<file path="config.mk">
export PLATFORM = asap7
export DESIGN_NAME = qam_slicer
export DESIGN_NICKNAME = d
export VERILOG_FILES = /design/src/rtl/qam_slicer.sv
export SDC_FILE = /design/constraint.sdc
export NUM_CORES = 1
export LEC_CHECK = 0
export ABC_AREA = 1
export BUFFER_PORTS_ARGS = -buffer_cell BUFx2_ASAP7_75t_R
export CAP_MARGIN = 20
export CORE_MARGIN = 1.2
export CORE_UTILIZATION = 65
export CORNER = BC
export DETAILED_ROUTE_END_ITERATION = 16
export GPL_TIMING_DRIVEN = 0
export PLACE_DENSITY = 0.9
export REMOVE_ABC_BUFFERS = 1
export SYNTH_ARGS = -nofsm -noshare
export SYNTH_HDL_FRONTEND = slang
export SYNTH_SLANG_ARGS = --single-unit
export TNS_END_PERCENT = 5
</file>
<file path="constraint.sdc">
# times in ps, capacitances in fF
create_clock -name clk_bb_i -period 825 [get_ports clk_bb_i]
set_clock_uncertainty 20 [all_clocks]
set_input_delay 165 -clock clk_bb_i [delete_from_list [all_inputs] [get_ports clk_bb_i]]
set_output_delay 165 -clock clk_bb_i [all_outputs]
set_load 10 [all_outputs]
</file>
<file path="src/rtl/qam_slicer.sv">
// Hard-decision BPSK/QPSK/16-QAM/64-QAM slicer that packs Gray-coded decisions into OUT_W-bit words.
// Statistics counters are built only when QAM_SLICER_STATS_EN is defined.
`timescale 1ns/1ps
module qam_slicer #(
    parameter int unsigned        OUT_W     = 8,
    parameter int unsigned        ACC_W     = 32,
    parameter int unsigned        MAX_BPS   = 6,
    parameter bit                 MSB_FIRST = 1'b0,
    parameter logic signed [15:0] DEF_THR   = 16'sd9459
) (
    input  logic                         clk_bb_i,
    input  logic                         rst_ni,
    input  logic                         enable_i,
    input  logic                         sw_reset_i,
    input  logic [2:0]                   mode_i,
    input  logic [15:0]                  thr_a_i,
    input  logic                         in_valid_i,
    output logic                         in_ready_o,
    input  logic [31:0]                  in_data_i,
    input  logic                         in_last_i,
    output logic                         out_valid_o,
    input  logic                         out_ready_i,
    output logic [OUT_W-1:0]             out_data_o,
    output logic                         out_last_o,
    output logic [$clog2(OUT_W+1)-1:0]   out_nbits_o,
    output logic                         err_mode_o,
    output logic [31:0]                  sym_count_o,
    output logic [31:0]                  word_count_o,
    output logic [31:0]                  frame_count_o
);
    localparam int unsigned CntW = $clog2(ACC_W + 1) + 1;
    localparam int unsigned NbW  = $clog2(OUT_W + 1);

    if (OUT_W < 8 || OUT_W > 32) begin : g_bad_out_w
        $error("qam_slicer: OUT_W must be in 8..32");
    end
    if (ACC_W < OUT_W + 6) begin : g_bad_acc_w
        $error("qam_slicer: ACC_W must be >= OUT_W+6");
    end

    logic [ACC_W-1:0] acc_q, acc_d;
    logic [CntW-1:0]  bit_cnt_q, bit_cnt_d;
    logic             eof_pend_q, frame_q, run_q, err_q;
    logic [1:0]       mode_q;
    logic             out_valid_q, out_last_q;
    logic [OUT_W-1:0] out_data_q;
    logic [NbW-1:0]   out_nbits_q;

    logic [2:0]       act_mode, k;
    logic             mode_legal, accept, full, load, last_d;
    logic [CntW-1:0]  room, nbits, rem, base;
    logic [15:0]      thr;
    logic [3:0]       dq, di;
    logic [5:0]       sym;
    logic [OUT_W-1:0] word;

    // Returns {sign, |x|>=T, |x|>=2T, T<=|x|<3T}
    function automatic logic [3:0] decide(input logic [15:0] x, input logic [17:0] t1);
        logic [16:0] a;
        logic [17:0] a18, t2, t3;
        logic        ge1;
        a = x[15] ? (17'd0 - {x[15], x}) : {1'b0, x};
        if (a > 17'd32767) a = 17'd32767;
        a18 = {1'b0, a};
        t2  = t1 << 1;
        t3  = t1 + t2;
        ge1 = a18 >= t1;
        return {x[15], ge1, a18 >= t2, ge1 & (a18 < t3)};
    endfunction

    always_comb begin
        act_mode   = frame_q ? {1'b0, mode_q} : mode_i;
        mode_legal = (act_mode <= 3'd2) || (act_mode == 3'd3 && MAX_BPS >= 6);
        unique case (act_mode[1:0])
            2'd0:    k = 3'd1;
            2'd1:    k = 3'd2;
            2'd2:    k = 3'd4;
            default: k = 3'd6;
        endcase
        room = CntW'(ACC_W) - bit_cnt_q;
        // A frame end must reach the output before the next frame's bits can merge with it
        in_ready_o = run_q & enable_i & mode_legal & ~sw_reset_i & ~eof_pend_q
                   & ~(out_valid_q & out_last_q) & (room >= CntW'(k));
        accept = in_valid_i & in_ready_o;

        // A zero threshold is meaningless; fall back to the register-shell reset value
        thr = (thr_a_i == 16'd0) ? $unsigned(DEF_THR) : thr_a_i;
        dq  = decide(in_data_i[15:0], {2'b00, thr});
        di  = decide(in_data_i[31:16], {2'b00, thr});
        unique case (act_mode[1:0])
            2'd0:    sym = {5'b0, di[3]};
            2'd1:    sym = {4'b0, di[3], dq[3]};
            2'd2:    sym = {2'b0, di[2], di[3], dq[2], dq[3]};
            default: sym = {di[0], di[1], di[3], dq[0], dq[1], dq[3]};
        endcase

        full   = bit_cnt_q >= CntW'(OUT_W);
        load   = run_q & (~out_valid_q | out_ready_i)
               & (full | (eof_pend_q & (bit_cnt_q != '0)));
        nbits  = full ? CntW'(OUT_W) : bit_cnt_q;
        rem    = load ? nbits : '0;
        base   = bit_cnt_q - rem;
        last_d = eof_pend_q & (bit_cnt_q <= CntW'(OUT_W));

        acc_d     = (acc_q >> rem) | (accept ? (ACC_W'(sym) << base) : '0);
        bit_cnt_d = base + (accept ? CntW'(k) : '0);

        // Bits above bit_cnt are always zero, so a partial word arrives already padded
        word = acc_q[OUT_W-1:0];
        if (MSB_FIRST) begin
            for (int i = 0; i < OUT_W; i++) word[OUT_W-1-i] = acc_q[i];
        end
    end

    always_ff @(posedge clk_bb_i or negedge rst_ni) begin
        if (!rst_ni) begin
            acc_q       <= '0;
            bit_cnt_q   <= '0;
            eof_pend_q  <= 1'b0;
            frame_q     <= 1'b0;
            mode_q      <= 2'd0;
            run_q       <= 1'b0;
            err_q       <= 1'b0;
            out_valid_q <= 1'b0;
            out_last_q  <= 1'b0;
            out_data_q  <= '0;
            out_nbits_q <= '0;
        end else if (sw_reset_i) begin
            acc_q       <= '0;
            bit_cnt_q   <= '0;
            eof_pend_q  <= 1'b0;
            frame_q     <= 1'b0;
            run_q       <= 1'b1;
            err_q       <= 1'b0;
            out_valid_q <= 1'b0;
            out_last_q  <= 1'b0;
            out_data_q  <= '0;
            out_nbits_q <= '0;
        end else begin
            run_q     <= 1'b1;
            acc_q     <= acc_d;
            bit_cnt_q <= bit_cnt_d;
            if (accept && !frame_q) mode_q <= mode_i[1:0];
            if (accept) frame_q <= 1'b1;
            else if (out_valid_q && out_ready_i && out_last_q) frame_q <= 1'b0;
            if (accept && in_last_i) eof_pend_q <= 1'b1;
            else if (load && last_d) eof_pend_q <= 1'b0;
            if (load) begin
                out_valid_q <= 1'b1;
                out_data_q  <= word;
                out_last_q  <= last_d;
                out_nbits_q <= NbW'(nbits);
            end else if (out_ready_i) begin
                out_valid_q <= 1'b0;
            end
            if (enable_i && !mode_legal) err_q <= 1'b1;
        end
    end

    assign out_valid_o = out_valid_q;
    assign out_data_o  = out_data_q;
    assign out_last_o  = out_last_q;
    assign out_nbits_o = out_nbits_q;
    assign err_mode_o  = err_q;

`ifdef QAM_SLICER_STATS_EN
    logic [31:0] sym_cnt_q, word_cnt_q, frm_cnt_q;

    always_ff @(posedge clk_bb_i or negedge rst_ni) begin
        if (!rst_ni) begin
            sym_cnt_q  <= '0;
            word_cnt_q <= '0;
            frm_cnt_q  <= '0;
        end else begin
            if (accept && sym_cnt_q != '1) sym_cnt_q <= sym_cnt_q + 32'd1;
            if (out_valid_q && out_ready_i && word_cnt_q != '1) word_cnt_q <= word_cnt_q + 32'd1;
            if (out_valid_q && out_ready_i && out_last_q && frm_cnt_q != '1) begin
                frm_cnt_q <= frm_cnt_q + 32'd1;
            end
        end
    end

    assign sym_count_o   = sym_cnt_q;
    assign word_count_o  = word_cnt_q;
    assign frame_count_o = frm_cnt_q;
`else
    assign sym_count_o   = 32'd0;
    assign word_count_o  = 32'd0;
    assign frame_count_o = 32'd0;
`endif

endmodule
</file>
---- Word-level counts from Yosys, hierarchy flattened ----
Cells that the tools add are included.
operators by class
  add/subtract/negate cells ............... 6
  $lt $le $gt $ge ......................... 12
  equal/unequal tests ..................... 3
  shift-type cells ........................ 2
  mux-type cells .......................... 31
  bitwise operators ....................... 21
  reduce and logical (&&, ||, !) cells .... 18
operator list
  kind                                                  number
  two-way mux 17 bit                                    4
  two-way mux 32 bit                                    2
  less-than comparator 17 x 18 -> 1 bit                 2
  >= comparator 17 x 16 -> 1 bit                        2
  >= comparator 17 bit                                  2
  > comparator 17 x 15 -> 1 bit, second input constant  2
  subtractor 1 x 16 -> 17 bit, first input constant     2
  bitwise OR 32 bit                                     1
  << shifter 6 x 7 -> 32 bit                            1
  >> shifter 32 x 7 -> 32 bit                           1
  two-way mux 7 bit                                     3
  adder 16 x 17 -> 18 bit                               1
  case mux 6 bit (3 select lines)                       1
  logical NOT 16 bit                                    1
  two-way mux 16 bit                                    1
  two-way mux 8 bit                                     2
  bitwise AND 1 bit                                     14
  two-way mux 1 bit                                     13
  case mux 3 bit (3 select lines)                       1
  nonzero test 3 bit                                    3
  two-way mux 4 bit                                     2
  adder 7 x 3 -> 7 bit                                  1
  >= comparator 7 x 3 -> 1 bit                          1
  >= comparator 7 x 4 -> 1 bit, second input constant   1
  other kinds (17)                                      29
storage, ports and cells
  register bits ........................... 59
  output and inout bits ................... 112
  word-level logic and storage cells ...... 104

---- Logic depth before layout (Yosys ltp) ----
Gate-level depths: netlist of the first run.
  depth in word-level cells ............... 12
  gate-level depth with buffers ........... 25
  mapped depth without buffers ............ 24

---- Worst setup path before layout of the first run ----
No wires, ideal clock.
  kind .................................... input to register
  start point ............................. input port thr_a_i[9]
  end point ............................... register acc_q[12]
  data arrival time ....................... 521.6 ps
  required time ........................... 789.6 ps
  path slack .............................. 268.0 ps
  stages .................................. 23
  path buffers ............................ 1
  cells stage by stage .................... BUFx4f NOR2x2 NAND2x2 NOR2x2 AOI21x1 XOR2x2 NAND2x2 INVx1 AOI21x1 OAI21x1 NOR2x1 NOR2x1 XOR2x1 AND3x1 NAND2x1 AOI21x1 OAI21x1 NAND3x1 INVx1 AND3x1 AND2x2 OAI21x1 AOI21x1
between the ends
  cells in the longest elaborated chain, start to end .. 10
  elaborated cells on any way between the ends .. 16
  those cells by class .................... 1 x add/sub; 6 x order compare; 1 x shift; 4 x mux; 3 x bitwise; 1 x reduce/logical
ends and longest elaborated chain
  element                                RTL line  text
  from (decl)                            16        input logic [15:0] thr_a_i,
  logical NOT 16 bit                     87        thr = (thr_a_i == 16'd0) ? $unsigned(DEF_THR) : thr_a_i;
  two-way mux 16 bit (*)                 87
  adder 16 x 17 -> 18 bit                66        t3 = t1 + t2;
  less-than comparator 17 x 18 -> 1 bit  68        return {x[15], ge1, a18 >= t2, ge1 & (a18 < t3)};
  bitwise AND 1 bit                      68
  case mux 6 bit (3 select lines) (*)    90        unique case (act_mode[1:0])
  << shifter 6 x 7 -> 32 bit (*)         105       acc_d = (acc_q >> rem) | (accept ? (ACC_W'(sym) << base) : '0);
  two-way mux 32 bit (*)                 105
  bitwise OR 32 bit (*)                  105
  two-way mux 32 bit (*)                 128       end else if (sw_reset_i) begin
  to (signal assigned)                   117       acc_q <= '0;
  to (signal assigned)                   129       acc_q <= '0;
  to (signal assigned)                   141       acc_q <= acc_d;
  to (decl)                              41        logic [ACC_W-1:0] acc_q, acc_d;
Mark *: on every way between the ends. The rest lies on a longest branch, timed or not.
A chain may end at the register's enable or synchronous reset.

---- Final worst setup path of the first run ----
  start point ............................. input port out_ready_i
  end point ............................... register acc_q[4]
between the ends
  cells in the longest elaborated chain, start to end .. 9
  elaborated cells on any way between the ends .. 10
  those cells by class .................... 1 x add/sub; 2 x shift; 3 x mux; 4 x bitwise
ends and longest elaborated chain
  element                     RTL line  text
  from (decl)                 22        input logic out_ready_i,
  bitwise OR 1 bit (*)        98        load = run_q & (~out_valid_q | out_ready_i)
  bitwise AND 1 bit (*)       98
  bitwise AND 1 bit (*)       99        & (full | (eof_pend_q & (bit_cnt_q != '0)));
  two-way mux 7 bit (*)       101       rem = load ? nbits : '0;
  subtractor 7 bit            102       base = bit_cnt_q - rem;
  << shifter 6 x 7 -> 32 bit  105
  two-way mux 32 bit          105
  bitwise OR 32 bit (*)       105
  two-way mux 32 bit (*)      128
Marked as above.

==> results of run 1 <==
cell families after synthesis:
family	Yosys count	synth area share (%)
buf+inv	350	13.2
compound gates	446	31.3
other cells	2	0.0566
fa+ha+maj	10	0.896
xor+xnor	50	5.19
flops	59	14.5
simple gates	567	34.9
path summary, 6_finish.rpt:
check / startpoint / end / slack (ps) / depth (start not counted)
setup reg to reg: bit_cnt_q[4] / acc_q[4] / 172 / 16
min in group asynchronous: rst_ni / acc_q[29] / 130 / 1
hold reg to reg: acc_q[0] / out_data_o[0] / 26 / 2
hold / removal: acc_q[0] / out_data_o[0] / 26 / 2
max in group asynchronous: rst_ni / mode_q[0] / 609 / 1
setup / recovery: out_ready_i / acc_q[4] / 110 / 18
per-stage QoR:
stage | util [%] | setup TNS (ps) | cells | hold WS, ps
floorplan | - | 0 | 1488 | 24.8
global placement | 68.3 | -0.428 | 1673 | 26.0
detailed placement | 68.6 | 0 | 1675 | 26.1
CTS | 69.3 | 0 | 1691 | 26.3
global route | 69.4 | 0 | 1692 | 27.6
finish | 69.4 | 0 | 1692 | 26.1
synthesized netlist by cell type, types with 2 or more instances:
master / instances
OR2x2: 9
AOI22x1: 16
BUFx2: 139
INVx2: 5
NOR2x2: 9
AND2x2: 77
NOR2x1: 182
NAND2x2: 9
AOI21x1: 140
INVx1: 195
BUFx6f: 6
NAND2x1: 182
DFFASRHQNx1: 59
OR3x1: 2
AO21x1: 138
AND3x1: 48
OAI21x1: 74
XOR2x2: 48
NOR3x1: 10
NAND3x1: 30
AO221x1: 4
MAJx2: 9
OR4x1: 4
AO22x1: 11
AND4x1: 2
OA21x2: 43
BUFx4f: 3
OA22x2: 3
OAI22x1: 5
AOI211x1: 2
OA211x2: 6
AO32x1: 4
layout make-up:
type                       instances  area, um2
timing repair buffer              76       6.17
sequential                        59       22.4
tie                              156       6.82
tap                              112       3.27
multi-input combinational       1073        112
clock inverter                     6      0.569
fill                            1208       70.9
clock buffer                      10       1.15
inverter                         200       8.82
power by group:
group          internal (W)   total, W  leakage (nW)  switching, W
clock             0.0000393  0.0000871          1.35     0.0000477
sequential        0.0000877  0.0000981          5.98     0.0000104
combinational      0.000161   0.000448          87.2      0.000287
flip-flops by register name, indices dropped and copies added (netlist names):
register / flops
out_valid_o: 1
err_mode_o: 1
out_nbits_o: 4
frame_q: 1
out_last_o: 1
acc_q: 32
mode_q: 2
run_q: 1
bit_cnt_q: 7
eof_pend_q: 1
out_data_o: 8
worst reg2reg max path: stages (launching register included):
cell	delay, ps
DFFASRHQNx1	58
AND2x2	26
AND3x1	18
NOR2x1	41
INVx1	69
AND2x2	39
INVx1	18
AND3x1	82
INVx1	115
AO21x1	47
NOR2x1	12
AO21x1	18
NOR2x1	9
AO21x1	25
NOR2x1	9
AO221x1	18
OA21x2	16
metal layers:
layer / share of wire [%] / GRT usage, %
M7: 0 / 0
M6: 0.032 / 0
M4: 12 / 2.80
M3: 51 / 25.5
M5: 3.1 / 2.53
M2: 34 / 26.8
==> out/metrics.cfg, run 1 <==
[drt]
drt-initial-drc-count = 189
first_pass_iters = 4
vias = 12044
routed_wl_mm = 3.16
route.detailed.drc = 0
ant_nets = 0
vias_per_cell = 7.12
m4_length_um = 372
wl_per_cell_um = 1.87
drt-m2-wl_mm = 1.08
dr_wl_m3_mm = 1.61

[grt]
first_global_vias = 11007
grt_start_max_net_pins = 60
grt_overflow = 0
grt_pass1_wl_mm = 5.13
grtUsageTotal_pct = 11.9

[critical_path]
cp_slowest_cell = INVx1
critPathMostFrequentCell = NOR2x1
crit_family = simple AND/OR/NAND/NOR gates
crit_path_max_fanout = 29
path_class = input pin to register
start_kind = input pin
endpoint_kind = register
slowest_delay_ps = 101
cp_data_arrival_time_ps = 728
path_cells = BUFx2 > NOR2x1 > NOR2x1 > INVx1 > NOR2x1 > INVx1 > AND2x2 > INVx1 > AND3x1 > INVx1 > AO21x1 > NOR2x1 > AO21x1 > NOR2x1 > AO21x1 > NOR2x1 > AO221x1 > OA21x2
path_buf_inv = 5
cp.required_ps = 839

[clock_tree]
clock_path_buffers = 2
cts_made_buffers = 9
cts_setup_buffers = 0
cts_resized = 0
path_clk_slew_ps = 16
cts.sinks = 59
cts_tree = built
root_buffer = BUFx4
clock_latency_ps = 48
cts_hold_buf = 0
htree_levels = 3

[placement]
hpwl_mm = 2.67
placed_area_um2 = 159
pre_cts_ws_ps = 26.2
port_buffers = 73
gp_congestion = 0.592

[timing]
period_share_pct = 86.6
hold_viol_final = 0
post-route-min-period_ps = 715
worst_pin_slew_ps = 202
final.setup.worst_slack_ps = 110
max-slew-margin-rel_pct = 36.8
finalSetupViolations = 0
fmaxAchievable_mhz = 1400
grt_setup_unrepaired = no
slew_violations = 0

[logic_synthesis]
syn_avg_cell_area_um2 = 0.104
netlist_area_um2 = 155
yosysSeqAreaShare_pct = 14.5
yosysWarnings = 1
synthCells = 1484
synth_flop_cell = DFFASRHQNx1
yosys.area.top_type = DFFASRHQNx1
synth_seq_cells = 59
yosysTopAreaCellShare_pct = 14.5
synthArstFlopShare_pct = 100
synth_cell_type_count = 42
synthTopCellsByArea = DFFASRHQNx1, AOI21x1, NAND2x1

[layout]
syn2layout_area_growth_pct = 4.10
final_layout_size_suffix_gt1_share_pct = 19.8
final_cell_mix = INVx1, NOR2x1, NAND2x1
layout_commonest_cell = INVx1
fin_nets = 1634
antenna_cells = 0
design_area_um2 = 161

[floorplan]
core_um2 = 232
initial_core_util_pct = 66.7
num_rows = 56
io_pins = 170
fp.dieH_um = 17.8
dieArea_um2 = 318
fp.dieW_um = 17.8

[power]
power.density_nw_per_um2 = 3930
p_leak_nw = 94.5
vdd_drop_max_mv = 2.31
p_total_w = 0.000633

[run_status]
outcome = finished, final reports clean

[worst_hold_path]
hold_class = register to register

[run]
max_cap_violations = 0

No activity file was read; power rests on OpenSTA's default activity.
==> run 2: changes to the inputs <==
==> constraint.sdc (replaced) <==
# times in ps, capacitances in fF
create_clock -name clk_bb_i -period 825 [get_ports clk_bb_i]
set_clock_uncertainty 20 [all_clocks]
set_input_delay 41.25 -clock clk_bb_i [delete_from_list [all_inputs] [get_ports clk_bb_i]]
set_output_delay 41.25 -clock clk_bb_i [all_outputs]
set_load 10 [all_outputs]
==> run 2 against run 1 <==
  * Via count is essentially flat
  * Critical path depth shrank 2
  * Total power grew 0.11%
  * Die area did not move
  * Critical endpoint unchanged
  * Utilization rose by 0.25 points
  * Global-route usage is essentially flat
  * Setup slack gained 64 ps
==> out/metrics.cfg, run 2 (synthesized netlist as in run 1, its figures left out) <==
[run_status]
outcome = finished, final reports clean

[timing]
fmaxAchievable_mhz = 1540  ; +9.8%
hold_viol_final = 0  ; unchanged
hold_ws_ps = 4.61  ; -21.5 ps
period_share_pct = 78.9  ; -7.7 points
max-slew-margin-rel_pct = 36.5  ; -0.26 points
slew_violations = 0  ; unchanged
setup_tns_ps = 0  ; unchanged
final.setup.worst_slack_ps = 174  ; +63.6 ps
worst_pin_slew_ps = 203  ; +0.825 ps
finalSetupViolations = 0  ; unchanged
post-route-min-period_ps = 651  ; -63.6 ps
grt_setup_unrepaired = no

[critical_path]
crit_path_max_fanout = 29  ; unchanged
r2r-start = bit_cnt_q[4]
path_cells = AND2x2 > AND3x1 > NOR2x1 > INVx1 > AND2x2 > INVx1 > AND3x1 > INVx1 > AO21x1 > NOR2x1 > AO21x1 > NOR2x1 > AO21x1 > NOR2x1 > AO221x1 > OA21x2
critPathCapture = acc_q[4]
path_class = register to register
cp_data_arrival_time_ps = 666  ; -63 ps
cp_slowest_cell = INVx1
worstSetupStartpoint = bit_cnt_q[4]
rrSetupSlack_ps = 174  ; +2 ps
slowest_delay_ps = 101  ; about the same
endpoint_kind = register
critPathMostFrequentCell = NOR2x1
r2r_cells = 16  ; unchanged
start_kind = register
reg2reg_to = acc_q[4]
cp.required_ps = 840  ; about the same

[layout]
largest_reg_flops = 32  ; unchanged
top_register = acc_q
final_layout_size_suffix_gt1_share_pct = 20.2  ; +0.40 points
layout_commonest_cell = INVx1
antenna_cells = 0  ; unchanged
fillers = 1194  ; -1.2%
final-instance-count-excl-fill = 1700  ; +0.47%
final_cell_mix = INVx1, NOR2x1, NAND2x1
syn2layout_area_growth_pct = 4.48
fin_nets = 1642  ; +0.49%
final_core_util_pct = 69.7  ; +0.25 points

[clock_tree]
cts.sinks = 59  ; unchanged
root_buffer = BUFx4
htree_levels = 3  ; unchanged
cts_resized = 0  ; unchanged
cts_tree = built
clock_latency_ps = 48  ; about the same
clock_path_buffers = 2  ; unchanged
path_clk_slew_ps = 17  ; about the same
cts_made_buffers = 9  ; unchanged
cts_setup_buffers = 0  ; unchanged

[drt]
vias = 12053  ; +0.075%
route.detailed.drc = 0  ; unchanged
ant_nets = 0  ; unchanged
vias_per_cell = 7.09  ; -0.40%
wl_per_cell_um = 1.86  ; -0.31%
drt-initial-drc-count = 220  ; +16%
routed_wl_mm = 3.17  ; +0.16%
first_pass_iters = 4  ; unchanged

[grt]
grt_busiest_layer = M2
grt_pass1_wl_mm = 5.14  ; +0.19%
grtUsageTotal_pct = 11.9  ; +0.021 points
grt_start_max_net_pins = 60  ; unchanged
grt_use_m4_pct = 2.79  ; -0.012 points
grt_overflow = 0  ; unchanged
gr-usage-m3_pct = 25.6  ; +0.065 points
grtUsagem2_pct = 26.9  ; +0.045 points
first_global_vias = 11045  ; +0.35%

[floorplan]
fp.dieW_um = 17.8  ; unchanged
core_um2 = 232  ; unchanged
initial_core_util_pct = 66.7  ; unchanged
dieArea_um2 = 318  ; unchanged
io_pins = 170  ; unchanged
fp.dieH_um = 17.8  ; unchanged
num_rows = 56  ; unchanged

[worst_hold_path]
hold_class = input pin to register

[placement]
dp_cells = 1675  ; unchanged
pre_cts_ws_ps = 138  ; +112 ps
port_buffers = 73  ; unchanged
hpwl_mm = 2.67  ; unchanged
gp_congestion = 0.592  ; unchanged

[power]
p_leak_nw = 94.9  ; +0.37%
power.density_nw_per_um2 = 3920  ; -0.26%
vdd_drop_max_mv = 2.32  ; +0.23%

[run]
max_cap_violations = 0  ; unchanged

## run 2: cell types whose count changed in the layout (fill, tap and decap cells not counted)
cell   before  now
BUFx2      73   81
## run 2: how the worst min path moves through the flow
stage          cells after the start  slack [ps]        start             to
2_1_floorplan                      0           4       rst_ni       acc_q[0]
3_3_place_gp                       2          26     acc_q[0]  out_data_o[0]
3_5_place_dp                       2          26     acc_q[0]  out_data_o[0]
4_1_cts                            3           3   in_valid_i        frame_q
5_1_grt                            4           3  out_ready_i        frame_q
6_report                           3           5   in_valid_i        frame_q
## run 2: worst max-delay path, delay by kind of cell (launching register included)
kind / cells / cell delay [ps]
simple gates: 8 / 234
flops: 1 / 58
compound gates: 5 / 116
buf+inv: 3 / 186
## run 2: per-layer routing
metal  routed length, um  vias up
M2                  1080     6361
M3                  1610      795
M1                     -     4761
M6                     0        0
M5                    99        0
M4                   375      136
M7                     0        -
## run 2: layout make-up
| class | instances | area, um2 | area share, % |
|---|---|---|---|
| multi-input combinational | 1073 | 112 | 69.2 |
| sequential | 59 | 22.4 | 13.8 |
| inverter | 200 | 8.82 | 5.46 |
| tie | 156 | 6.82 | 4.22 |
| timing repair buffer | 84 | 6.75 | 4.18 |
| tap | 112 | 3.27 | 2.02 |
| clock buffer | 10 | 1.15 | 0.713 |
| clock inverter | 6 | 0.569 | 0.352 |
## run 2: metrics by stage
stage                     power (W)  cell area (um2)
after CTS                  0.000630              161
after detailed placement   0.000542              159
final                      0.000634              162
after floorplan            0.000489              150
after global placement     0.000537              158
after global routing       0.000656              162
## run 2: where the power goes
part / internal [W] / leakage (nW) / switching [W]
Clock: 0.0000393 / 1.35 / 0.0000478
Combinational: 0.000161 / 87.6 / 0.000287
Sequential: 0.0000877 / 5.98 / 0.0000104
## run 2: what timing repair did
action,4_1_cts,5_1_grt
endpoints found under the hold margin,6,0
endpoints found under the setup margin,0,0
hold buffers,8,0
